This run uses the ASAP7 PDK with modified .lib files. The gates' delay, capacitance and power values were changed, so the results differ from those of the original ASAP7. The other PDK files (.lef, .gds, wire RC) are unchanged.

## src/rtl/weight_rom_sequencer.sv

```systemverilog
// Streams OUT_DEPTH ROM words per pass, num_passes times, through a small skid FIFO with ready/valid.
// Optional `WEIGHT_SEQ_CONTINUOUS_EN: num_passes=0 streams forever until abort/rst.
module weight_rom_sequencer #(
  parameter int DATA_WIDTH   = 8,
  parameter int OUT_DEPTH    = 32,
  parameter int ADDR_WIDTH   = $clog2(OUT_DEPTH + 1),
  parameter int READ_LATENCY = 2
) (
  input  logic                  clk,
  input  logic                  rst,
  input  logic                  start,
  input  logic                  abort,
  input  logic [15:0]           num_passes,
  output logic                  busy,
  output logic                  done,
  output logic [ADDR_WIDTH-1:0] rom_addr,
  output logic                  rom_ce,
  input  logic [DATA_WIDTH-1:0] rom_q,
  output logic [DATA_WIDTH-1:0] data_out,
  output logic                  data_out_valid,
  input  logic                  data_out_ready,
  output logic                  data_out_last
);

  localparam int DEPTH = READ_LATENCY + 1;
  localparam int PW    = $clog2(DEPTH);
  localparam int CW    = $clog2(DEPTH + 1);
  localparam int OW    = 8;

  typedef enum logic [1:0] {S_IDLE, S_STREAM, S_DRAIN} state_e;

  state_e                  state_q;
  logic [15:0]             passes_q, pass_cnt_q;
  logic [ADDR_WIDTH-1:0]   addr_q;
  logic [READ_LATENCY-1:0] ifv_q, ifl_q, ifv_d, ifl_d;
  logic [DATA_WIDTH-1:0]   fifo_data_q [DEPTH];
  logic [DEPTH-1:0]        fifo_last_q;
  logic [PW-1:0]           wr_ptr_q, rd_ptr_q;
  logic [CW-1:0]           fifo_cnt_q, fifo_cnt_d;
  logic                    done_q;

  logic          pop, push, issue, addr_end, final_pass;
  logic [OW-1:0] infl_cnt, occupancy;

  function automatic logic [PW-1:0] ptr_next(input logic [PW-1:0] p);
    return (p == PW'(DEPTH - 1)) ? '0 : p + 1'b1;
  endfunction

  assign rom_ce         = 1'b1;
  assign busy           = (state_q != S_IDLE);
  assign done           = done_q;
  assign rom_addr       = addr_q;
  assign data_out_valid = (fifo_cnt_q != '0);
  assign data_out       = data_out_valid ? fifo_data_q[rd_ptr_q] : '0;
  assign data_out_last  = data_out_valid & fifo_last_q[rd_ptr_q];

  assign pop      = data_out_valid & data_out_ready;
  assign push     = ifv_q[READ_LATENCY-1];
  assign addr_end = (addr_q == ADDR_WIDTH'(OUT_DEPTH - 1));

`ifdef WEIGHT_SEQ_CONTINUOUS_EN
  assign final_pass = (passes_q != 16'd0) && (pass_cnt_q == passes_q - 16'd1);
`else
  assign final_pass = (pass_cnt_q == passes_q - 16'd1);
`endif

  always_comb begin
    infl_cnt = '0;
    for (int i = 0; i < READ_LATENCY; i++) infl_cnt = infl_cnt + OW'(ifv_q[i]);
  end

  // Words in the FIFO plus words still in the ROM pipe must never exceed the FIFO depth.
  assign occupancy  = OW'(fifo_cnt_q) + infl_cnt - OW'(pop);
  assign issue      = (state_q == S_STREAM) && !abort && (occupancy < OW'(DEPTH));
  assign ifv_d      = (ifv_q << 1) | READ_LATENCY'(issue);
  assign ifl_d      = (ifl_q << 1) | READ_LATENCY'(issue & addr_end);
  assign fifo_cnt_d = fifo_cnt_q + CW'(push) - CW'(pop);

  always_ff @(posedge clk) begin
    if (push) begin
      fifo_data_q[wr_ptr_q] <= rom_q;
      fifo_last_q[wr_ptr_q] <= ifl_q[READ_LATENCY-1];
    end
  end

  always_ff @(posedge clk) begin
    if (rst || abort) begin
      state_q    <= S_IDLE;
      passes_q   <= '0;
      pass_cnt_q <= '0;
      addr_q     <= '0;
      ifv_q      <= '0;
      ifl_q      <= '0;
      wr_ptr_q   <= '0;
      rd_ptr_q   <= '0;
      fifo_cnt_q <= '0;
      done_q     <= 1'b0;
    end else begin
      done_q     <= 1'b0;
      ifv_q      <= ifv_d;
      ifl_q      <= ifl_d;
      fifo_cnt_q <= fifo_cnt_d;
      if (push) wr_ptr_q <= ptr_next(wr_ptr_q);
      if (pop)  rd_ptr_q <= ptr_next(rd_ptr_q);
      case (state_q)
        S_IDLE: begin
          if (start) begin
            passes_q   <= num_passes;
            pass_cnt_q <= '0;
            addr_q     <= '0;
`ifdef WEIGHT_SEQ_CONTINUOUS_EN
            state_q    <= S_STREAM;
`else
            if (num_passes == 16'd0) done_q  <= 1'b1;
            else                     state_q <= S_STREAM;
`endif
          end
        end
        S_STREAM: begin
          if (issue) begin
            if (addr_end) begin
              addr_q     <= '0;
              pass_cnt_q <= pass_cnt_q + 16'd1;
              if (final_pass) state_q <= S_DRAIN;
            end else begin
              addr_q <= addr_q + 1'b1;
            end
          end
        end
        S_DRAIN: begin
          // Finish on the edge that retires the last word so done follows it directly.
          if (fifo_cnt_d == '0 && ifv_d == '0) begin
            state_q <= S_IDLE;
            done_q  <= 1'b1;
          end
        end
        default: state_q <= S_IDLE;
      endcase
    end
  end

endmodule

```

## config.mk

```make
export PLATFORM = asap7
export DESIGN_NAME = weight_rom_sequencer
export DESIGN_NICKNAME = d
export VERILOG_FILES = /design/src/rtl/weight_rom_sequencer.sv
export SDC_FILE = /design/constraint.sdc
export NUM_CORES = 1
export LEC_CHECK = 0
export ABC_AREA = 1
export BUFFER_PORTS_ARGS = -buffer_cell BUFx2_ASAP7_75t_R
export CORE_MARGIN = 1.2
export CORE_UTILIZATION = 40
export CORNER = TC
export CTS_CLUSTER_DIAMETER = 25
export DETAILED_ROUTE_END_ITERATION = 8
export SYNTH_ARGS = -nofsm -noshare
export SYNTH_HDL_FRONTEND = slang
export SYNTH_SLANG_ARGS = --single-unit
export TC_NLDM_LIB_FILES = /design/modified/asap7sc7p5t_AO_RVT_TT_nldm_211120.lib /design/modified/asap7sc7p5t_INVBUF_RVT_TT_nldm_220122.lib /design/modified/asap7sc7p5t_OA_RVT_TT_nldm_211120.lib /design/modified/asap7sc7p5t_SIMPLE_RVT_TT_nldm_211120.lib /design/modified/asap7sc7p5t_SEQ_RVT_TT_nldm_220123.lib
export TNS_END_PERCENT = 1
```

## constraint.sdc

```tcl
# times in ps, capacitances in fF
create_clock -name clk -period 670 [get_ports clk]
set_input_delay 67 -clock clk [delete_from_list [all_inputs] [get_ports clk]]
set_output_delay 67 -clock clk [all_outputs]
set_load 10 [all_outputs]
```

## asap7_excerpts/config.mk

```make
# Excerpt of asap7/config.mk
# The design's config.mk overrides what is set with ?=.
export DONT_USE_CELLS          = *x1p*_ASAP7* *xp*_ASAP7*
export DONT_USE_CELLS          += SDF* ICG*
export IO_PLACER_H             ?= M4
export IO_PLACER_V             ?= M5
export PLACE_DENSITY ?= 0.60
export MIN_ROUTING_LAYER       ?= M2
export MIN_CLK_ROUTING_LAYER   ?= M4
export MAX_ROUTING_LAYER       ?= M7
```

## asap7_excerpts/tech.lef

```lef
# Excerpt of asap7/lef/asap7_tech_1x_201209.lef
LAYER M2
  TYPE ROUTING ;
  DIRECTION HORIZONTAL ;
  WIDTH 0.018 ;
  PITCH 0.045 0.036 ;
END M2
LAYER M3
  TYPE ROUTING ;
  DIRECTION VERTICAL ;
  PITCH 0.036 ;
  WIDTH 0.018 ;
END M3
LAYER M4
  TYPE ROUTING ;
  DIRECTION HORIZONTAL ;
  PITCH 0.048 ;
  WIDTH 0.024 ;
END M4
LAYER M5
  TYPE ROUTING ;
  DIRECTION VERTICAL ;
  PITCH 0.048 ;
  WIDTH 0.024 ;
END M5
LAYER M6
  TYPE ROUTING ;
  DIRECTION HORIZONTAL ;
  PITCH 0.064 ;
  WIDTH 0.032 ;
END M6
LAYER M7
  TYPE ROUTING ;
  DIRECTION VERTICAL ;
  PITCH 0.064 ;
  WIDTH 0.032 ;
  TYPE ROUTING ;
  DIRECTION VERTICAL ;
END M7
# Excerpt of asap7/lef/asap7sc7p5t_28_R_1x_220121a.lef
SITE asap7sc7p5t
  CLASS CORE ;
  SIZE 0.054 BY 0.270 ;
END asap7sc7p5t
```

## asap7_excerpts/setRC.tcl

```tcl
# Excerpt of asap7/setRC.tcl
# kohm/um and fF/um, for estimates until the routed wires are extracted.
set_layer_rc -layer M2 -resistance 4.62311E-02 -capacitance 1.84542E-01
set_layer_rc -layer M3 -resistance 3.63251E-02 -capacitance 1.53955E-01
set_layer_rc -layer M4 -resistance 2.03083E-02 -capacitance 1.89434E-01
set_layer_rc -layer M5 -resistance 1.93005E-02 -capacitance 1.71593E-01
set_layer_rc -layer M6 -resistance 1.18619E-02 -capacitance 1.76146E-01
set_layer_rc -layer M7 -resistance 1.25311E-02 -capacitance 1.47030E-01
set_wire_rc -signal -resistance 3.23151E-02 -capacitance 1.73323E-01
set_wire_rc -clock -resistance 5.13971E-02 -capacitance 1.44549E-01
```

## asap7_excerpts/modified/cells.lib

```liberty
/* Modified .lib (not the original ASAP7 values) */
/* Excerpt of the modified library that the flow read. It holds, for a selection of cell families,
   the type with the most instances after synthesis of run 1. Some cells of the worst setup path
   after layout of run 1 are included. Some of that path's arcs have their delay table, with only
   the index points near the path's slews and loads. Of an arc's conditions, only those that set its
   delay on the path are kept. Further tables are examples, with their first few index points only.
   Units and nominal conditions, the same in each file, are given once. Other cells, attributes and
   tables are omitted. */
/* /design/modified/asap7sc7p5t_AO_RVT_TT_nldm_211120.lib (modified) */
library (asap7sc7p5t_AO_RVT_TT_nldm_211120) {
  delay_model : table_lookup;
  capacitive_load_unit (1,ff);
  leakage_power_unit : "1pW";
  time_unit : "1ps";
  voltage_unit : "1V";
  nom_voltage : 0.7;
  lu_table_template (delay_template_7x7_x1) {
    variable_1 : input_net_transition;
    variable_2 : total_output_net_capacitance;
  }
  cell (AO21x1_ASAP7_75t_R) {
    area : 0.08748;
    leakage_power () {
      value : 88.5731;
    }
    pin (Y) {
      direction : output;
      function : "(A1 * A2) + (B)";
    }
    pin (A1) {
      direction : input;
      capacitance : 0.489302;
      rise_capacitance : 0.489302;
      fall_capacitance : 0.481782;
    }
    pin (A2) {
      direction : input;
      capacitance : 0.501618;
      rise_capacitance : 0.501618;
      fall_capacitance : 0.501257;
    }
    pin (B) {
      direction : input;
      capacitance : 0.502249;
      rise_capacitance : 0.496769;
      fall_capacitance : 0.502249;
    }
  }
  cell (AOI21x1_ASAP7_75t_R) {
    area : 0.11664;
    pin (Y) {
      direction : output;
      function : "(!A1 * !B) + (!A2 * !B)";
      timing () {
        related_pin : "A1";
        timing_sense : negative_unate;
        timing_type : combinational;
        cell_rise (delay_template_7x7_x1) {
          index_1 ("20, 40");
          index_2 ("0.72, 1.44");
          values ( \
            "18.9881, 23.7455", \
            "23.4253, 29.0832" \
          );
        }
      }
    }
    pin (A1) {
      direction : input;
      capacitance : 0.979018;
      rise_capacitance : 0.96697;
      fall_capacitance : 0.979018;
    }
    pin (A2) {
      direction : input;
      capacitance : 0.847694;
      rise_capacitance : 0.847694;
      fall_capacitance : 0.846969;
    }
    pin (B) {
      direction : input;
      capacitance : 0.998246;
      rise_capacitance : 0.998246;
      fall_capacitance : 0.996512;
    }
  }
}
/* /design/modified/asap7sc7p5t_INVBUF_RVT_TT_nldm_220122.lib (modified) */
library (asap7sc7p5t_INVBUF_RVT_TT_nldm_211120) {
  lu_table_template (delay_template_7x7_x1) {
    variable_1 : input_net_transition;
    variable_2 : total_output_net_capacitance;
  }
  cell (BUFx2_ASAP7_75t_R) {
    area : 0.0729;
    leakage_power () {
      value : 128.24;
    }
    pin (Y) {
      direction : output;
      function : "A";
    }
    pin (A) {
      direction : input;
      capacitance : 0.523593;
      rise_capacitance : 0.523593;
      fall_capacitance : 0.523545;
    }
  }
  cell (BUFx3_ASAP7_75t_R) {
    area : 0.08748;
    pin (Y) {
      direction : output;
      function : "A";
      timing () {
        related_pin : "A";
        timing_sense : positive_unate;
        timing_type : combinational;
        cell_rise (delay_template_7x7_x1) {
          index_1 ("40, 80");
          index_2 ("1.44, 2.88, 5.76");
          values ( \
            "26.3959, 28.9111, 33.2994", \
            "33.6638, 36.3158, 40.7448" \
          );
        }
      }
    }
    pin (A) {
      direction : input;
      capacitance : 0.616998;
      rise_capacitance : 0.616998;
      fall_capacitance : 0.616975;
    }
  }
  cell (INVx1_ASAP7_75t_R) {
    area : 0.04374;
    leakage_power () {
      value : 43.9966;
    }
    pin (Y) {
      direction : output;
      function : "!A";
    }
    pin (A) {
      direction : input;
      capacitance : 0.464946;
      rise_capacitance : 0.464946;
      fall_capacitance : 0.464735;
    }
  }
  cell (INVx2_ASAP7_75t_R) {
    area : 0.05832;
    pin (Y) {
      direction : output;
      function : "!A";
      timing () {
        related_pin : "A";
        timing_sense : negative_unate;
        timing_type : combinational;
        cell_fall (delay_template_7x7_x1) {
          index_1 ("40, 80");
          index_2 ("1.44, 2.88");
          values ( \
            "18.1437, 24.8756", \
            "23.6727, 32.9848" \
          );
        }
      }
    }
    pin (A) {
      direction : input;
      capacitance : 0.894607;
      rise_capacitance : 0.894607;
      fall_capacitance : 0.893708;
    }
  }
}
/* /design/modified/asap7sc7p5t_OA_RVT_TT_nldm_211120.lib (modified) */
library (asap7sc7p5t_OA_RVT_TT_nldm_211120) {
  lu_table_template (delay_template_7x7_x1) {
    variable_1 : input_net_transition;
    variable_2 : total_output_net_capacitance;
  }
  cell (OA211x2_ASAP7_75t_R) {
    area : 0.11664;
    leakage_power () {
      value : 160.03;
    }
    pin (Y) {
      direction : output;
      function : "(A1 * B * C) + (A2 * B * C)";
    }
    pin (A1) {
      direction : input;
      capacitance : 0.390474;
      rise_capacitance : 0.386498;
      fall_capacitance : 0.390474;
    }
    pin (A2) {
      direction : input;
      capacitance : 0.413526;
      rise_capacitance : 0.413321;
      fall_capacitance : 0.413526;
    }
    pin (B) {
      direction : input;
      capacitance : 0.31505;
      rise_capacitance : 0.31505;
      fall_capacitance : 0.310039;
    }
    pin (C) {
      direction : input;
      capacitance : 0.323563;
      rise_capacitance : 0.323563;
      fall_capacitance : 0.316685;
    }
  }
  cell (OAI21x1_ASAP7_75t_R) {
    area : 0.11664;
    pin (Y) {
      direction : output;
      function : "(!A1 * !A2) + (!B)";
      timing () {
        related_pin : "A1";
        timing_sense : negative_unate;
        timing_type : combinational;
        cell_rise (delay_template_7x7_x1) {
          index_1 ("10, 20");
          index_2 ("1.44, 2.88, 5.76, 11.52");
          values ( \
            "17.9669, 24.9106, 38.5156, 65.7709", \
            "21.9881, 28.9558, 42.5431, 69.6786" \
          );
        }
      }
    }
    pin (A1) {
      direction : input;
      capacitance : 0.88992;
      rise_capacitance : 0.88992;
      fall_capacitance : 0.87764;
    }
    pin (A2) {
      direction : input;
      capacitance : 0.761998;
      rise_capacitance : 0.761998;
      fall_capacitance : 0.761938;
    }
    pin (B) {
      direction : input;
      capacitance : 1.00055;
      rise_capacitance : 0.99884;
      fall_capacitance : 1.00055;
    }
  }
}
/* /design/modified/asap7sc7p5t_SIMPLE_RVT_TT_nldm_211120.lib (modified) */
library (asap7sc7p5t_SIMPLE_RVT_TT_nldm_211120) {
  lu_table_template (delay_template_7x7_x1) {
    variable_1 : input_net_transition;
    variable_2 : total_output_net_capacitance;
  }
  power_lut_template (power_template_7x7_x1) {
    variable_1 : input_transition_time;
    variable_2 : total_output_net_capacitance;
  }
  cell (AND2x2_ASAP7_75t_R) {
    area : 0.08748;
    leakage_power () {
      value : 187.233;
    }
    pin (Y) {
      direction : output;
      function : "(A * B)";
      timing () {
        related_pin : "A";
        timing_sense : positive_unate;
        timing_type : combinational;
        cell_rise (delay_template_7x7_x1) {
          index_1 ("5, 10");
          index_2 ("1.44, 2.88");
          values ( \
            "37.8697, 44.8528", \
            "40.2303, 47.1924" \
          );
        }
      }
    }
    pin (A) {
      direction : input;
      capacitance : 0.512326;
      rise_capacitance : 0.512326;
      fall_capacitance : 0.498309;
    }
    pin (B) {
      direction : input;
      capacitance : 0.557901;
      rise_capacitance : 0.557586;
      fall_capacitance : 0.557901;
    }
  }
  cell (FAx1_ASAP7_75t_R) {
    area : 0.20412;
    leakage_power () {
      value : 159.142;
    }
    pin (CON) {
      direction : output;
      function : "(!A * !B) + (!A * !CI) + (!B * !CI)";
      timing () {
        related_pin : "CI";
        timing_sense : negative_unate;
        timing_type : combinational;
        when : "(!A * B)";
        cell_rise (delay_template_7x7_x1) {
          index_1 ("10, 20");
          index_2 ("0.72, 1.44");
          values ( \
            "33.1193, 42.698", \
            "38.099, 47.8216" \
          );
        }
      }
    }
    pin (SN) {
      direction : output;
      function : "(A * B * !CI) + (A * !B * CI) + (!A * B * CI) + (!A * !B * !CI)";
    }
    pin (A) {
      direction : input;
      capacitance : 1.97312;
      rise_capacitance : 1.96915;
      fall_capacitance : 1.97312;
    }
    pin (B) {
      direction : input;
      capacitance : 2.15645;
      rise_capacitance : 2.15553;
      fall_capacitance : 2.15645;
    }
    pin (CI) {
      direction : input;
      capacitance : 1.61402;
      rise_capacitance : 1.61168;
      fall_capacitance : 1.61402;
    }
  }
  cell (NAND2x1_ASAP7_75t_R) {
    area : 0.08748;
    leakage_power () {
      value : 119.519;
    }
    pin (Y) {
      direction : output;
      function : "(!A) + (!B)";
      internal_power () {
        related_pin : "B";
        rise_power (power_template_7x7_x1) {
          index_1 ("5, 10");
          index_2 ("0.72, 1.44, 2.88");
          values ( \
            "0.259819, 0.270155, 0.278526", \
            "0.249598, 0.257695, 0.267062" \
          );
        }
      }
    }
    pin (A) {
      direction : input;
      capacitance : 1.0793;
      rise_capacitance : 1.0793;
      fall_capacitance : 1.03983;
    }
    pin (B) {
      direction : input;
      capacitance : 1.07946;
      rise_capacitance : 1.07784;
      fall_capacitance : 1.07946;
    }
  }
  cell (NAND2x2_ASAP7_75t_R) {
    area : 0.1458;
    pin (Y) {
      direction : output;
      function : "(!A) + (!B)";
      timing () {
        related_pin : "A";
        timing_sense : negative_unate;
        timing_type : combinational;
        cell_rise (delay_template_7x7_x1) {
          index_1 ("40, 80, 160");
          index_2 ("5.76, 11.52");
          values ( \
            "39.4659, 53.7741", \
            "53.9309, 71.7303", \
            "74.2847, 99.0521" \
          );
        }
      }
    }
    pin (A) {
      direction : input;
      capacitance : 2.09503;
      rise_capacitance : 2.09503;
      fall_capacitance : 2.01382;
    }
    pin (B) {
      direction : input;
      capacitance : 2.22308;
      rise_capacitance : 2.22157;
      fall_capacitance : 2.22308;
    }
  }
  cell (NOR2x1_ASAP7_75t_R) {
    area : 0.08748;
    leakage_power () {
      value : 90.2691;
    }
    pin (Y) {
      direction : output;
      function : "(!A * !B)";
    }
    pin (A) {
      direction : input;
      capacitance : 1.05143;
      rise_capacitance : 1.01193;
      fall_capacitance : 1.05143;
    }
    pin (B) {
      direction : input;
      capacitance : 1.06804;
      rise_capacitance : 1.06804;
      fall_capacitance : 1.06545;
    }
  }
  cell (NOR2x2_ASAP7_75t_R) {
    area : 0.1458;
    pin (Y) {
      direction : output;
      function : "(!A * !B)";
      timing () {
        related_pin : "B";
        timing_sense : negative_unate;
        timing_type : combinational;
        cell_fall (delay_template_7x7_x1) {
          index_1 ("40, 80");
          index_2 ("5.76, 11.52");
          values ( \
            "33.7188, 46.8576", \
            "45.1633, 62.5757" \
          );
        }
      }
    }
    pin (A) {
      direction : input;
      capacitance : 2.02733;
      rise_capacitance : 1.95577;
      fall_capacitance : 2.02733;
    }
    pin (B) {
      direction : input;
      capacitance : 2.15337;
      rise_capacitance : 2.15337;
      fall_capacitance : 2.1457;
    }
  }
  cell (OR3x1_ASAP7_75t_R) {
    area : 0.08748;
    leakage_power () {
      value : 104.714;
    }
    pin (Y) {
      direction : output;
      function : "(A) + (B) + (C)";
      timing () {
        related_pin : "A";
        timing_sense : positive_unate;
        timing_type : combinational;
        cell_rise (delay_template_7x7_x1) {
          index_1 ("5, 10");
          index_2 ("0.72, 1.44");
          values ( \
            "22.4849, 27.6568", \
            "25.3169, 30.479" \
          );
        }
      }
    }
    pin (A) {
      direction : input;
      capacitance : 0.65066;
      rise_capacitance : 0.65066;
      fall_capacitance : 0.648353;
    }
    pin (B) {
      direction : input;
      capacitance : 0.608368;
      rise_capacitance : 0.595917;
      fall_capacitance : 0.608368;
    }
    pin (C) {
      direction : input;
      capacitance : 0.608683;
      rise_capacitance : 0.59507;
      fall_capacitance : 0.608683;
    }
  }
  cell (TIEHIx1_ASAP7_75t_R) {
    area : 0.04374;
    leakage_power () {
      value : 0.666393;
    }
    pin (H) {
      direction : output;
      function : "1";
    }
  }
  cell (XOR2x2_ASAP7_75t_R) {
    area : 0.16038;
    leakage_power () {
      value : 203.401;
    }
    pin (Y) {
      direction : output;
      function : "(A * !B) + (!A * B)";
      timing () {
        related_pin : "A";
        timing_sense : positive_unate;
        timing_type : combinational;
        when : "!B";
        cell_fall (delay_template_7x7_x1) {
          index_1 ("20, 40");
          index_2 ("1.44, 2.88");
          values ( \
            "33.8392, 37.8132", \
            "41.0181, 44.9944" \
          );
        }
      }
      internal_power () {
        related_pin : "B";
        when : "!A";
        rise_power (power_template_7x7_x1) {
          index_1 ("5, 10");
          index_2 ("1.44, 2.88, 5.76");
          values ( \
            "0.215884, 0.222636, 0.231266", \
            "0.212829, 0.219953, 0.228704" \
          );
        }
      }
    }
    pin (A) {
      direction : input;
      capacitance : 1.05896;
      rise_capacitance : 0.965019;
      fall_capacitance : 1.05896;
    }
    pin (B) {
      direction : input;
      capacitance : 1.11784;
      rise_capacitance : 1.11784;
      fall_capacitance : 1.10899;
    }
  }
}
/* /design/modified/asap7sc7p5t_SEQ_RVT_TT_nldm_220123.lib (modified) */
library (asap7sc7p5t_SEQ_RVT_TT_nldm_220123) {
  lu_table_template (delay_template_7x7) {
    variable_1 : input_net_transition;
    variable_2 : total_output_net_capacitance;
  }
  power_lut_template (passive_power_template_7x1) {
    variable_1 : input_transition_time;
  }
  cell (DFFHQNx1_ASAP7_75t_R) {
    area : 0.2916;
    leakage_power () {
      value : 188.384;
    }
    pin (QN) {
      direction : output;
      function : "IQN";
    }
    pin (CLK) {
      direction : input;
      capacitance : 0.479483;
      rise_capacitance : 0.479212;
      fall_capacitance : 0.479483;
      internal_power () {
        when : "(!D * !QN)";
        fall_power (passive_power_template_7x1) {
          index_1 ("5, 10, 20");
          values ( \
            "0.872232, 0.867016, 0.858049" \
          );
        }
      }
    }
    pin (D) {
      direction : input;
      capacitance : 0.56441;
      rise_capacitance : 0.56441;
      fall_capacitance : 0.561263;
    }
    ff (IQN,IQNN) {
      clocked_on : "CLK";
      next_state : "!D";
    }
  }
  cell (DFFHQNx2_ASAP7_75t_R) {
    area : 0.30618;
    pin (QN) {
      direction : output;
      function : "IQN";
      timing () {
        related_pin : "CLK";
        timing_sense : non_unate;
        timing_type : rising_edge;
        cell_fall (delay_template_7x7) {
          index_1 ("10, 20, 40");
          index_2 ("1.44, 2.88, 5.76");
          values ( \
            "114.486, 126.245, 144.569", \
            "120.939, 132.701, 151.018", \
            "131.987, 143.736, 162.06" \
          );
        }
      }
    }
    pin (CLK) {
      direction : input;
      capacitance : 0.479608;
      rise_capacitance : 0.479608;
      fall_capacitance : 0.479261;
    }
    pin (D) {
      direction : input;
      capacitance : 0.564619;
      rise_capacitance : 0.564619;
      fall_capacitance : 0.561433;
    }
    ff (IQN,IQNN) {
      clocked_on : "CLK";
      next_state : "!D";
    }
  }
}
```

# results with the modified .lib
Use of the excerpt's cells after synthesis of run 1:

Cells by type
* NAND2x1: count 99, area 8.661 um2
* DFFHQNx1: count 80, area 23.328 um2
* INVx1: count 62, area 2.712 um2
* NOR2x1: count 44, area 3.849 um2
* BUFx2: count 41, area 2.989 um2
* XOR2x2: count 31, area 4.972 um2
* OA211x2: count 29, area 3.383 um2
* AO21x1: count 24, area 2.100 um2
* OAI21x1: count 19, area 2.216 um2
* AOI21x1: count 17, area 1.983 um2
* AND2x2: count 11, area 0.962 um2
* INVx2: count 11, area 0.642 um2
* OR3x1: count 6, area 0.525 um2
* NAND2x2: count 5, area 0.729 um2
* NOR2x2: count 4, area 0.583 um2
* FAx1: count 1, area 0.204 um2
* BUFx3: count 1, area 0.087 um2
* TIEHIx1: count 1, area 0.044 um2
* types not in the excerpt (13): count 83, area 11.402 um2
* total: count 569, area 71.369 um2

Worst setup path after layout of run 1, arc by arc:

With extracted wires. A load is pins plus wire; the timer also models wire resistance, so a delay can differ from the table's value at that load.

* kind: reg-to-reg
* launch clock arrival: 66.4 ps

Arcs
* DFFHQNx2: arc CLK to QN, transitions rise to fall, wire delay to the input 0.0 ps, slew at the input 26.3 ps, load 3.07 fF, arc delay 137.3 ps, arrival at the output 203.7 ps
* NAND2x2: arc B to Y, transitions fall to rise, wire delay to the input 0.3 ps, slew at the input 60.5 ps, load 7.00 fF, arc delay 47.2 ps, arrival at the output 251.3 ps
* NAND2x2: arc A to Y, transitions rise to fall, wire delay to the input 0.4 ps, slew at the input 56.9 ps, load 3.89 fF, arc delay 24.5 ps, arrival at the output 276.2 ps
* XOR2x2: arc A to Y, transitions fall to fall, wire delay to the input 0.1 ps, slew at the input 27.3 ps, load 1.81 fF, arc delay 37.4 ps, arrival at the output 313.7 ps
* FAx1: arc CI to CON, transitions fall to rise, wire delay to the input 0.1 ps, slew at the input 15.0 ps, load 0.49 fF, arc delay 32.6 ps, arrival at the output 346.4 ps
* INVx1: arc A to Y, transitions rise to fall, wire delay to the input 0.0 ps, slew at the input 70.8 ps, load 2.97 fF, arc delay 45.4 ps, arrival at the output 391.9 ps
* OAI21x1: arc B to Y, transitions fall to rise, wire delay to the input 0.2 ps, slew at the input 52.3 ps, load 0.54 fF, arc delay 16.9 ps, arrival at the output 409.0 ps
* INVx1: arc A to Y, transitions rise to fall, wire delay to the input 0.0 ps, slew at the input 21.2 ps, load 0.92 fF, arc delay 16.1 ps, arrival at the output 425.1 ps
* OAI21x1: arc A1 to Y, transitions fall to rise, wire delay to the input 0.0 ps, slew at the input 16.8 ps, load 4.48 fF, arc delay 35.0 ps, arrival at the output 460.2 ps
* INVx2: arc A to Y, transitions rise to fall, wire delay to the input 0.5 ps, slew at the input 58.9 ps, load 1.91 fF, arc delay 23.3 ps, arrival at the output 484.0 ps
* OAI21x1: arc A2 to Y, transitions fall to rise, wire delay to the input 0.1 ps, slew at the input 27.2 ps, load 3.33 fF, arc delay 32.1 ps, arrival at the output 516.2 ps
* NOR2x2: arc B to Y, transitions rise to fall, wire delay to the input 0.2 ps, slew at the input 46.7 ps, load 6.78 fF, arc delay 37.8 ps, arrival at the output 554.3 ps
* NAND2x2: arc A to Y, transitions fall to rise, wire delay to the input 0.6 ps, slew at the input 47.5 ps, load 7.64 fF, arc delay 46.7 ps, arrival at the output 601.6 ps
* BUFx3: arc A to Y, transitions rise to rise, wire delay to the input 0.7 ps, slew at the input 65.7 ps, load 1.92 fF, arc delay 31.9 ps, arrival at the output 634.2 ps
* NAND2x1: arc B to Y, transitions rise to fall, wire delay to the input 0.2 ps, slew at the input 12.4 ps, load 1.01 fF, arc delay 11.8 ps, arrival at the output 646.2 ps
* AOI21x1: arc A1 to Y, transitions fall to rise, wire delay to the input 0.0 ps, slew at the input 21.9 ps, load 0.74 fF, arc delay 19.5 ps, arrival at the output 665.8 ps

* arrival: 665.8 ps
* data required time: 709.9 ps
* setup slack: 44.1 ps

# results with the modified .lib
==> results of run 1 <==
[cells in the final DEF, fill, tap and decap left out, types with 8 or more instances in the layout]
| master | netlist | routed |
|---|---|---|
| NAND2x1 | 99 | 98 |
| DFFHQNx1 | 80 | 79 |
| INVx1 | 62 | 61 |
| BUFx2 | 41 | 46 |
| NOR2x1 | 44 | 44 |
| XOR2x2 | 31 | 31 |
| OA211x2 | 29 | 29 |
| AO21x1 | 24 | 24 |
| OA21x2 | 21 | 21 |
| OAI21x1 | 19 | 19 |
| NAND3x1 | 19 | 19 |
| AOI21x1 | 17 | 17 |
| BUFx3 | 1 | 14 |
| INVx2 | 11 | 12 |
| AND2x2 | 11 | 11 |
| NOR3x1 | 9 | 9 |
| BUFx4 | 0 | 9 |
| AOI211x1 | 8 | 8 |
[path summary, 6_finish.rpt]
path / start / cells after the start / slack [ps] / endpoint
worst max-delay path: fifo_cnt_q[0] / 15 / 44 / pass_cnt_q[4]
worst min-delay path: rom_q[3] / 2 / 14 / fifo_data_q[1][3]
worst max register to register: fifo_cnt_q[0] / 15 / 44 / pass_cnt_q[4]
worst min register to register: pass_cnt_q[3] / 1 / 92 / pass_cnt_q[3]
[cell families after synthesis]
group	share of synthesized area
buffers and inverters	0.0966
AOI/OAI and AO/OA	0.192
DFF	0.327
xor gates and xnor gates	0.0831
other	0.000613
and+or+nand+nor	0.297
adders and majority gates	0.00286
[metal layers]
| metal | global-route usage | up-vias |
|---|---|---|
| M7 | 0 | - |
| M6 | 0 | 0 |
| M5 | 0.0224 | 0 |
| M4 | 0.0180 | 42 |
| M3 | 0.123 | 127 |
| M2 | 0.139 | 2358 |
| M1 | - | 1856 |
[registers in the layout, indices dropped and copies added, names as in the netlist, named ones only]
signal / count
wr_ptr_q: 2
state_q: 2
rom_addr: 6
done: 1
passes_q: 16
fifo_cnt_q: 2
fifo_last_q: 3
ifl_q: 2
rd_ptr_q: 2
fifo_data_q: 24
ifv_q: 2
pass_cnt_q: 16
[timing repair]
| item | 4_1_cts | 5_1_grt |
|---|---|---|
| endpoints found under the setup margin | 0 | 15 |
| resized for setup | 0 | 0 |
| setup buffers | 0 | 5 |
[through the flow]
step / instance area (sq um) / power (mW) / std cells
after floorplan: 71.4 / 0.302 / 569
after global placement: 75.1 / 0.309 / 677
after detailed placement: 75.1 / 0.309 / 677
after CTS: 76.8 / 0.406 / 693
after global routing: 77.3 / 0.416 / 698
final: 77.3 / 0.406 / 698
[cells in the mapped netlist (6+ instances only)]
| cell type | n |
|---|---|
| AND2x2 | 11 |
| AND3x1 | 6 |
| AO21x1 | 24 |
| AOI211x1 | 8 |
| AOI21x1 | 17 |
| BUFx2 | 41 |
| DFFHQNx1 | 80 |
| INVx1 | 62 |
| INVx2 | 11 |
| NAND2x1 | 99 |
| NAND3x1 | 19 |
| NOR2x1 | 44 |
| NOR3x1 | 9 |
| OA211x2 | 29 |
| OA21x2 | 21 |
| OAI21x1 | 19 |
| OR3x1 | 6 |
| XNOR2x2 | 6 |
| XOR2x2 | 31 |
[report_power, final]
| group | internal [mW] | switching (mW) |
|---|---|---|
| logic | 0.0386 | 0.0364 |
| clock network | 0.0558 | 0.0487 |
| registers | 0.223 | 0.00392 |
| total | 0.317 | 0.0890 |
[area by class of cell]
type	count	area [sq um]	area share
clock buffers	14	1.50	0.0194
clock inverters	2	0.146	0.00189
inverters	75	3.54	0.0459
multi-input cells	369	41.2	0.533
flip-flops and latches	80	23.3	0.302
well taps	96	2.80	0.0362
tie cells	1	0.0437	0.000566
repair buffers	61	4.72	0.0611
[critical path, delay by kind of cell, from the launching register on]
| kind | cells | cell delay, ps |
|---|---|---|
| flip-flops | 1 | 137 |
| buffers and inverters | 4 | 117 |
| adder cells (fa/ha/maj) | 1 | 33 |
| AO/OA/AOI/OAI | 4 | 104 |
| XOR/XNOR | 1 | 37 |
| AND/OR/NAND/NOR | 5 | 168 |
==> results by group, run 1 <==
Critical path
  • Worst Path Required: 710 ps
  • CP max stage delay: 137 ps
  • Worst-path cell chain: NAND2x2 > NAND2x2 > XOR2x2 > FAx1 > INVx1 > OAI21x1 > INVx1 > OAI21x1 > INVx2 > OAI21x1 > NOR2x2 > NAND2x2 > BUFx3 > NAND2x1 > AOI21x1
  • Arrival @ worst endpoint: 666 ps
  • CP max stage cell: DFFHQNx2
  • Critical path launch point type: register
  • Setup crit end kind: register
  • CP max FO: 8
  • Setup CP Type: register to register

Logic synthesis
  • Total number of yosys warnings: 1
  • Syn_area_per_cell: 0.125 sq um
  • Synth Cell Area: 71.4 sq um
  • Post-synthesis cell type count: 31
  • Prevailing post-synth register cell: DFFHQNx1
  • Ys async rst share: 0
  • Seq/Total Area, Yosys: 0.327
  • Top cells by area, synth: DFFHQNx1 33%, NAND2x1 12%, XOR2x2 7.0%, NOR2x1 5.4%, OA211x2 4.7%
  • Post-Syn Instances: 569
  • Synth Register Bits: 80
  • Yosys top cell by area: DFFHQNx1
  • Share of the synthesized area in the top cell type: 0.327
  • Net Count, Synth: 599

Clock network
  • Clock Latency Late Sink: 66 ps
  • CTS tree: done
  • Worst-path clk slew: 26 ps
  • Cts hold-fix bufs: 0
  • Maximum buffer depth of the clock tree: 2
  • Clock sink count: 80
  • Inserted Clock Buffers: 9
  • Htree depth: 3
  • Root Driver: BUFx4

STA
  • Final Critical Period: 626 ps
  • Slew Viols, Final: 0
  • FMAX: 1600 MHz
  • Hold WS: 14.2 ps
  • Final WS setup: 44.1 ps
  • Worst slew pin tran: 272 ps
  • Setup TNS: 0 ps
  • Tcrit/Tclk final: 0.934
  • Slew HR: 0.151
  • Setup Skew: 4.60 ps
  • Unrepaired setup endpoints after global routing: no
  • Endpoints failing hold: 0
  • Final-report setup violation count: 0

Global routing
  • Total GRT Usage: 0.0620
  • GRT Residual Overflow: 0
  • First-pass GRT wire length: 2000 um
  • Largest net degree at the start of global routing: 32
  • Vias in the first global route: 4264

Floorplanning
  • Row cnt: 48
  • Num ports: 48
  • Initial Utilization: 0.415
  • Die Area: 248 sq um
  • Die width: 15.8 um
  • Core outline area: 172 sq um
  • Die height: 15.8 um

Place
  • Final Wtd Congestion: 0.534
  • Port bufs: 46
  • Hpwl dp: 896 um
  • Place WS: 5.22 ps

Finish
  • Layout Nets: 627
  • Share of cells above drive strength 1: 0.336
  • Area grow syn2layout: 8.25%
  • Filler instances: 904
  • Post-layout util: 0.449
  • # diodes: 0

Route
  • Total Routed Length: 1200 um
  • Routed vias: 4383
  • First-pass detailed-route iteration total: 3
  • Antenna viol nets, final: 0
  • DRC: 0
  • DR WL/cell: 1.71 um
  • Iteration-0 DRC Markers: 130
  • DR top layer: M5
  • M4 WL: 65 um
  • Vias/cell: 6.28
  • M2 WL: 502 um
  • DR WL M3: 580 um

Job
  • MaxCap Viol Count: 0

Pwr
  • Static leakage power: 63.2 nW
  • VDD IR max: 1.17 mV
  • Power density cells: 5260 nW/um^2

Hold path
  • Hold crit path type: primary input to register

Status
  • Status: finished clean
Power figures use the tool's default switching activity.
==> run 2: changes to the inputs <==
Settings changed: SKIP_CTS_REPAIR_TIMING from default to 1.
Clock period 670 ps to 528 ps, I/O delays scaled along.
# results with the modified .lib
==> results by group, run 2 (same netlist as run 1, synthesis figures left out) <==
Clock network
  • Maximum buffer depth of the clock tree: 2 (unchanged)
  • CTS tree: done
  • Clock sink count: 80 (unchanged)
  • Root Driver: BUFx4
  • Htree depth: 3 (unchanged)
  • Inserted Clock Buffers: 9 (unchanged)
  • Clock Latency Late Sink: 69 ps (+3 ps)
  • Worst-path clk slew: 29 ps (+3 ps)

Pwr
  • Static leakage power: 70.7 nW (+12%)
  • Gate power share: 0.186 (about the same)
  • Power density cells: 6960 nW/um^2 (+32%)
  • Internal Power: 0.449 mW (+42%)
  • Clk pwr share: 0.316 (+0.059)
  • VDD IR max: 1.99 mV (+70%)
  • Switch Pwr: 0.125 mW (+41%)
  • Sw frac: 0.218 (-0.00104)
  • Sequential share of power: 0.498 (-0.060)

Critical path
  • CP delay by family, top: flip-flops
  • CP Capture Point: pass_cnt_q[11]
  • Setup crit end kind: register
  • CP max stage cell: DFFHQNx2
  • Worst Setup SP: fifo_cnt_q[0]
  • CP max stage delay: 138 ps (about the same)
  • Worst-path cell chain: NAND2x2 > NAND2x2 > XOR2x2 > FAx1 > INVx1 > OAI21x1 > INVx2 > OAI21x1 > INVx2 > OAI21x1 > NOR2x2 > NAND2x2 > BUFx6f > OAI21x1 > AOI21x1
  • WP buf/inv: 4 (unchanged)
  • Worst r2r dst: pass_cnt_q[11]
  • CP max FO: 4 (-4)
  • Worst Path Required: 568 ps (-142 ps)
  • Worst r2r src: fifo_cnt_q[0]
  • WP depth: 15 (unchanged)
  • R2R Setup Slk: -37 ps (-81 ps)
  • R2R cell count: 15 (unchanged)
  • Critical path launch point type: register
  • Arrival @ worst endpoint: 605 ps (-60 ps)
  • Crit path top cell by count: OAI21x1
  • Setup CP Type: register to register

Route
  • Iteration-0 DRC Markers: 61 (-53%)
  • Antenna viol nets, final: 0 (unchanged)
  • First-pass detailed-route iteration total: 3 (unchanged)
  • Vias/cell: 6.15 (-2.0%)
  • Routed vias: 4590 (+4.7%)
  • DR WL/cell: 1.64 um (-4.1%)
  • Total Routed Length: 1230 um (+2.5%)
  • DRC: 0 (unchanged)

Global routing
  • Total GRT Usage: 0.0635 (+0.00154)
  • Largest net degree at the start of global routing: 33 (+3.1%)
  • GRT Residual Overflow: 0 (unchanged)
  • Vias in the first global route: 4531 (+6.3%)
  • First-pass GRT wire length: 2070 um (+3.5%)

Finish
  • Non-Filler Instances: 746 (+6.9%)
  • Multi-input gate area: 41.2 sq um (unchanged)
  • Most common cell after layout, fill and taps aside: NAND2x1
  • Filler instances: 913 (+1.0%)
  • Most frequent cells in the layout: 98 x NAND2x1, 79 x DFFHQNx1, 62 x BUFx2
  • Top reg by flops: fifo_data_q
  • Area grow syn2layout: 15.7%
  • Register Area: 23.3 sq um (unchanged)
  • Max FFs per register: 24 (unchanged)
  • Layout Nets: 675 (+7.7%)
  • Post-layout util: 0.480 (+0.0310)
  • Non-Filler Cell Area, Final: 82.6 sq um (+6.9%)
  • Share of cells above drive strength 1: 0.386 (+0.0506)
  • Registers with the most flip-flops: fifo_data_q: 24 flops, pass_cnt_q: 16 flops, passes_q: 16 flops
  • # diodes: 0 (unchanged)

STA
  • Slew Viols, Final: 0 (unchanged)
  • Setup TNS: -539 ps (-539 ps)
  • Final Critical Period: 565 ps (-60.9 ps)
  • Tcrit/Tclk final: 1.07 (+0.136)
  • Unrepaired setup endpoints after global routing: yes
  • Slew HR: 0.412 (+0.261)
  • Setup Skew: 5.21 ps (+0.604 ps)
  • Endpoints failing hold: 0 (unchanged)
  • Final WS setup: -37.0 ps (-81.1 ps)
  • Hold WS: 4.46 ps (-9.69 ps)
  • FMAX: 1770 MHz (+11%)
  • Worst slew pin tran: 188 ps (-83.6 ps)
  • Final-report setup violation count: 21 (+21)

Job
  • MaxCap Viol Count: 0 (unchanged)

Status
  • Failing checks: negative setup slack
  • Status: finished, violations left

Place
  • Placed cell area: 78.4 sq um (+4.4%)
  • Final Wtd Congestion: 0.530 (-0.71%)
  • Placed instance count: 714 (+5.5%)
  • Hpwl dp: 948 um (+5.8%)
  • Port bufs: 46 (unchanged)

Floorplanning
  • Num ports: 48 (unchanged)
  • Core outline area: 172 sq um (unchanged)
  • Die height: 15.8 um (unchanged)
  • Die width: 15.8 um (unchanged)
  • Initial Utilization: 0.415 (unchanged)
  • Row cnt: 48 (unchanged)
  • Die Area: 248 sq um (unchanged)

Hold path
  • Hold crit path type: primary input to register
-- run 2: cell types whose count changed in the layout (fill, tap and decap cells not counted), sizes merged --
cell,change
BUF,+45
CKINVDC,+3
-- run 2: worst min path at each step --
stage,startpoint,endpoint,cells past startpoint
6_report,num_passes[13],passes_q[13],2
5_1_grt,num_passes[10],passes_q[10],2
4_1_cts,rom_q[5],fifo_data_q[2][5],2
3_5_place_dp,rom_q[5],fifo_data_q[2][5],2
3_3_place_gp,rom_q[2],fifo_data_q[2][2],2
2_1_floorplan,rom_q[6],fifo_data_q[2][6],1
-- run 2: area by class of cell --
cell class                      count  share of cell area
Tap cell                           96              0.0339
Multi-Input combinational cell    369               0.498
Clock inverter                      5              0.0139
Inverter                           75              0.0431
Sequential cell                    80               0.283
Clock buffer                       11              0.0217
Tie cell                            1            0.000530
Timing Repair Buffer              109               0.106
-- run 2: worst reg2reg max path, stage delays in order, from the launching register on --
cell and delay [ps]:
DFFHQNx2 138, NAND2x2 33, NAND2x2 17, XOR2x2 34
FAx1 33, INVx1 47, OAI21x1 29, INVx2 15
OAI21x1 17, INVx2 18, OAI21x1 28, NOR2x2 30
NAND2x2 30, BUFx6f 24, OAI21x1 16, AOI21x1 29
-- run 2: per-layer routing --
layer,track usage,vias up,routed length (um),share of wire
M4,0.0227,37,63,0.051
M1,-,1952,-,-
M5,0.0184,0,44,0.036
M7,0,-,0,0
M2,0.134,2472,504,0.41
M6,0,0,0,0
M3,0.132,129,613,0.50
-- run 2: power by group through the flow --
| stage | combinational (mW) | sequential, mW | clock [mW] |
|---|---|---|---|
| after global placement | 0.103 | 0.298 | 0 |
| after floorplan | 0.0849 | 0.299 | 0 |
| after detailed placement | 0.104 | 0.298 | 0 |
| after CTS | 0.104 | 0.286 | 0.184 |
| final | 0.107 | 0.286 | 0.181 |
| after global routing | 0.112 | 0.286 | 0.190 |
-- run 2: through the flow --
step           setup slack (ps)  total power [mW]
5_1_grt                   -60.1             0.588
3_5_place_dp              -36.3             0.402
4_1_cts                   -38.4             0.575
6_report                  -37.0             0.574
3_3_place_gp              -28.3             0.401
2_1_floorplan              -141             0.384
==> run 3: changes to the inputs <==
Settings changed: RECOVER_POWER from default to 100.
# results with the modified .lib
==> results by group, run 3 (same netlist as run 1, synthesis figures left out) <==
Hold path
  • Cells on Worst Hold Path: 2 (unchanged)
  • Hold worst-path end: passes_q[13]
  • Hold crit path type: primary input to register
  • Hold path start: num_passes[13]

Finish
  • Layout Nets: 675 (unchanged)
  • Max FFs per register: 24 (unchanged)
  • Non-Filler Cell Area, Final: 82.5 sq um (-0.11%)
  • Area grow syn2layout: 15.6%
  • Non-Filler Instances: 746 (unchanged)
  • Most frequent cells in the layout: 98 x NAND2x1, 79 x DFFHQNx1, 66 x BUFx2
  • Share of cells above drive strength 1: 0.383 (-0.00308)
  • Top reg by flops: fifo_data_q
  • # diodes: 0 (unchanged)
  • Most common cell after layout, fill and taps aside: NAND2x1
  • Registers with the most flip-flops: fifo_data_q: 24 flops, pass_cnt_q: 16 flops, passes_q: 16 flops
  • Filler instances: 913 (unchanged)

STA
  • Unrepaired setup endpoints after global routing: yes
  • Final-report setup violation count: 21 (unchanged)
  • FMAX: 1770 MHz (about the same)
  • Slew HR: 0.411 (-0.00133)
  • Slew Viols, Final: 0 (unchanged)
  • Final WS setup: -37.2 ps (-0.131 ps)
  • Setup TNS: -538 ps (+0.991 ps)
  • Hold WS: 4.77 ps (+0.304 ps)
  • Setup Skew: 5.11 ps (-0.0924 ps)
  • Endpoints failing hold: 0 (unchanged)
  • Final Critical Period: 565 ps (+0.131 ps)
  • Tcrit/Tclk final: 1.07 (about the same)
  • Worst slew pin tran: 189 ps (+0.427 ps)

Global routing
  • Vias in the first global route: 4531 (unchanged)
  • Total GRT Usage: 0.0635 (unchanged)
  • Largest net degree at the start of global routing: 33 (unchanged)
  • GRT Residual Overflow: 0 (unchanged)
  • First-pass GRT wire length: 2070 um (unchanged)

Place
  • Hpwl dp: 948 um (unchanged)
  • Placed instance count: 714 (unchanged)
  • Placed cell area: 78.4 sq um (unchanged)
  • Final Wtd Congestion: 0.530 (unchanged)
  • Port bufs: 46 (unchanged)

Pwr
  • Static leakage power: 70.4 nW (-0.40%)
  • Power density cells: 6960 nW/um^2 (+0.11%)
  • VDD IR max: 1.99 mV (about the same)
  • Final Power: 0.574 mW (about the same)

Critical path
  • CP max stage delay: 138 ps (about the same)
  • R2R cell count: 15 (unchanged)
  • CP max FO: 4 (unchanged)
  • Setup CP Type: register to register
  • Crit path top cell by count: OAI21x1
  • CP max stage cell: DFFHQNx2
  • Worst-path cell chain: NAND2x2 > NAND2x2 > XOR2x2 > FAx1 > INVx1 > OAI21x1 > INVx2 > OAI21x1 > INVx2 > OAI21x1 > NOR2x2 > NAND2x2 > BUFx6f > OAI21x1 > AOI21x1
  • Worst r2r src: fifo_cnt_q[0]
  • Worst r2r dst: pass_cnt_q[11]
  • Worst Path Required: 568 ps (about the same)
  • Setup crit end kind: register
  • Arrival @ worst endpoint: 605 ps (about the same)
  • R2R Setup Slk: -37 ps (about the same)
  • Critical path launch point type: register

Floorplanning
  • Die height: 15.8 um (unchanged)
  • Die Area: 248 sq um (unchanged)
  • Core outline area: 172 sq um (unchanged)
  • Row cnt: 48 (unchanged)
  • Initial Utilization: 0.415 (unchanged)
  • Die width: 15.8 um (unchanged)
  • Num ports: 48 (unchanged)

Job
  • MaxCap Viol Count: 0 (unchanged)

Route
  • Iteration-0 DRC Markers: 70 (+15%)
  • Total Routed Length: 1230 um (+0.16%)
  • DRC: 0 (unchanged)
  • Antenna viol nets, final: 0 (unchanged)
  • Vias/cell: 6.13 (-0.33%)
  • First-pass detailed-route iteration total: 3 (unchanged)
  • DR WL/cell: 1.64 um (+0.16%)
  • Routed vias: 4575 (-0.33%)

Clock network
  • CTS tree: done
  • Clock sink count: 80 (unchanged)
  • Worst-path clk slew: 29 ps (about the same)
  • Htree depth: 3 (unchanged)
  • Root Driver: BUFx4
  • Clock Latency Late Sink: 69 ps (about the same)
  • Maximum buffer depth of the clock tree: 2 (unchanged)
  • Inserted Clock Buffers: 9 (unchanged)

Status
  • Status: finished, violations left
  • Failing checks: negative setup slack
## run 3: cell types whose count changed in the layout (fill, tap and decap cells not counted)
| cell | delta |
|---|---|
| INVx1 | +2 |
| INVx2 | -2 |
| BUFx2 | +4 |
| BUFx3 | -4 |
## run 3: worst max-delay path, delay by kind of cell, from the launching register on
kind,cells,cell delay [ps]
AOI/OAI and AO/OA,5,117
xor gates and xnor gates,1,34
adders and majority gates,1,33
buffers and inverters,4,104
DFF,1,138
and+or+nand+nor,4,108
## run 3: report_power, final
part	internal (mW)	leakage (nW)	switching [mW]	total (mW)
Sequential	0.282	14.5	0.00356	0.286
Combinational	0.0573	52.9	0.0496	0.107
Clock	0.109	3.02	0.0722	0.182
Total	0.449	70.4	0.125	0.574
## run 3: how the worst max path moves through the flow
| stage | slack (ps) | startpoint | endpoint | cells past startpoint |
|---|---|---|---|---|
| after floorplan | -141 | fifo_cnt_q[0] | pass_cnt_q[13] | 16 |
| after global routing | -60 | fifo_cnt_q[0] | pass_cnt_q[2] | 15 |
| final | -37 | fifo_cnt_q[0] | pass_cnt_q[11] | 15 |
| after global placement | -28 | fifo_cnt_q[0] | pass_cnt_q[10] | 15 |
| after CTS | -38 | fifo_cnt_q[0] | pass_cnt_q[11] | 15 |
| after detailed placement | -36 | fifo_cnt_q[0] | pass_cnt_q[10] | 15 |
## run 3: metrics by stage
stage	util	setup slack, ps
6_report	0.479	-37.2
5_1_grt	0.479	-60.1
4_1_cts	0.473	-38.4
3_5_place_dp	0.455	-36.3
3_3_place_gp	0.455	-28.3
2_1_floorplan	-	-141
## run 3: layer usage
metal	vias up	GRT usage	routed length, um
M7	-	0	0
M6	0	0	0
M5	0	0.0184	44
M4	37	0.0227	63
M3	129	0.132	616
M2	2457	0.134	502
M1	1952	-	-
## run 3: area by class of cell
type,instances,area (sq um),share of cell area
clock buffer,11,1.79,0.0217
clock inverter,5,1.15,0.0140
inverter,75,3.53,0.0428
multi-input combinational,369,41.2,0.499
sequential,80,23.3,0.283
tap,96,2.80,0.0339
tie,1,0.0437,0.000530
timing repair buffer,109,8.69,0.105
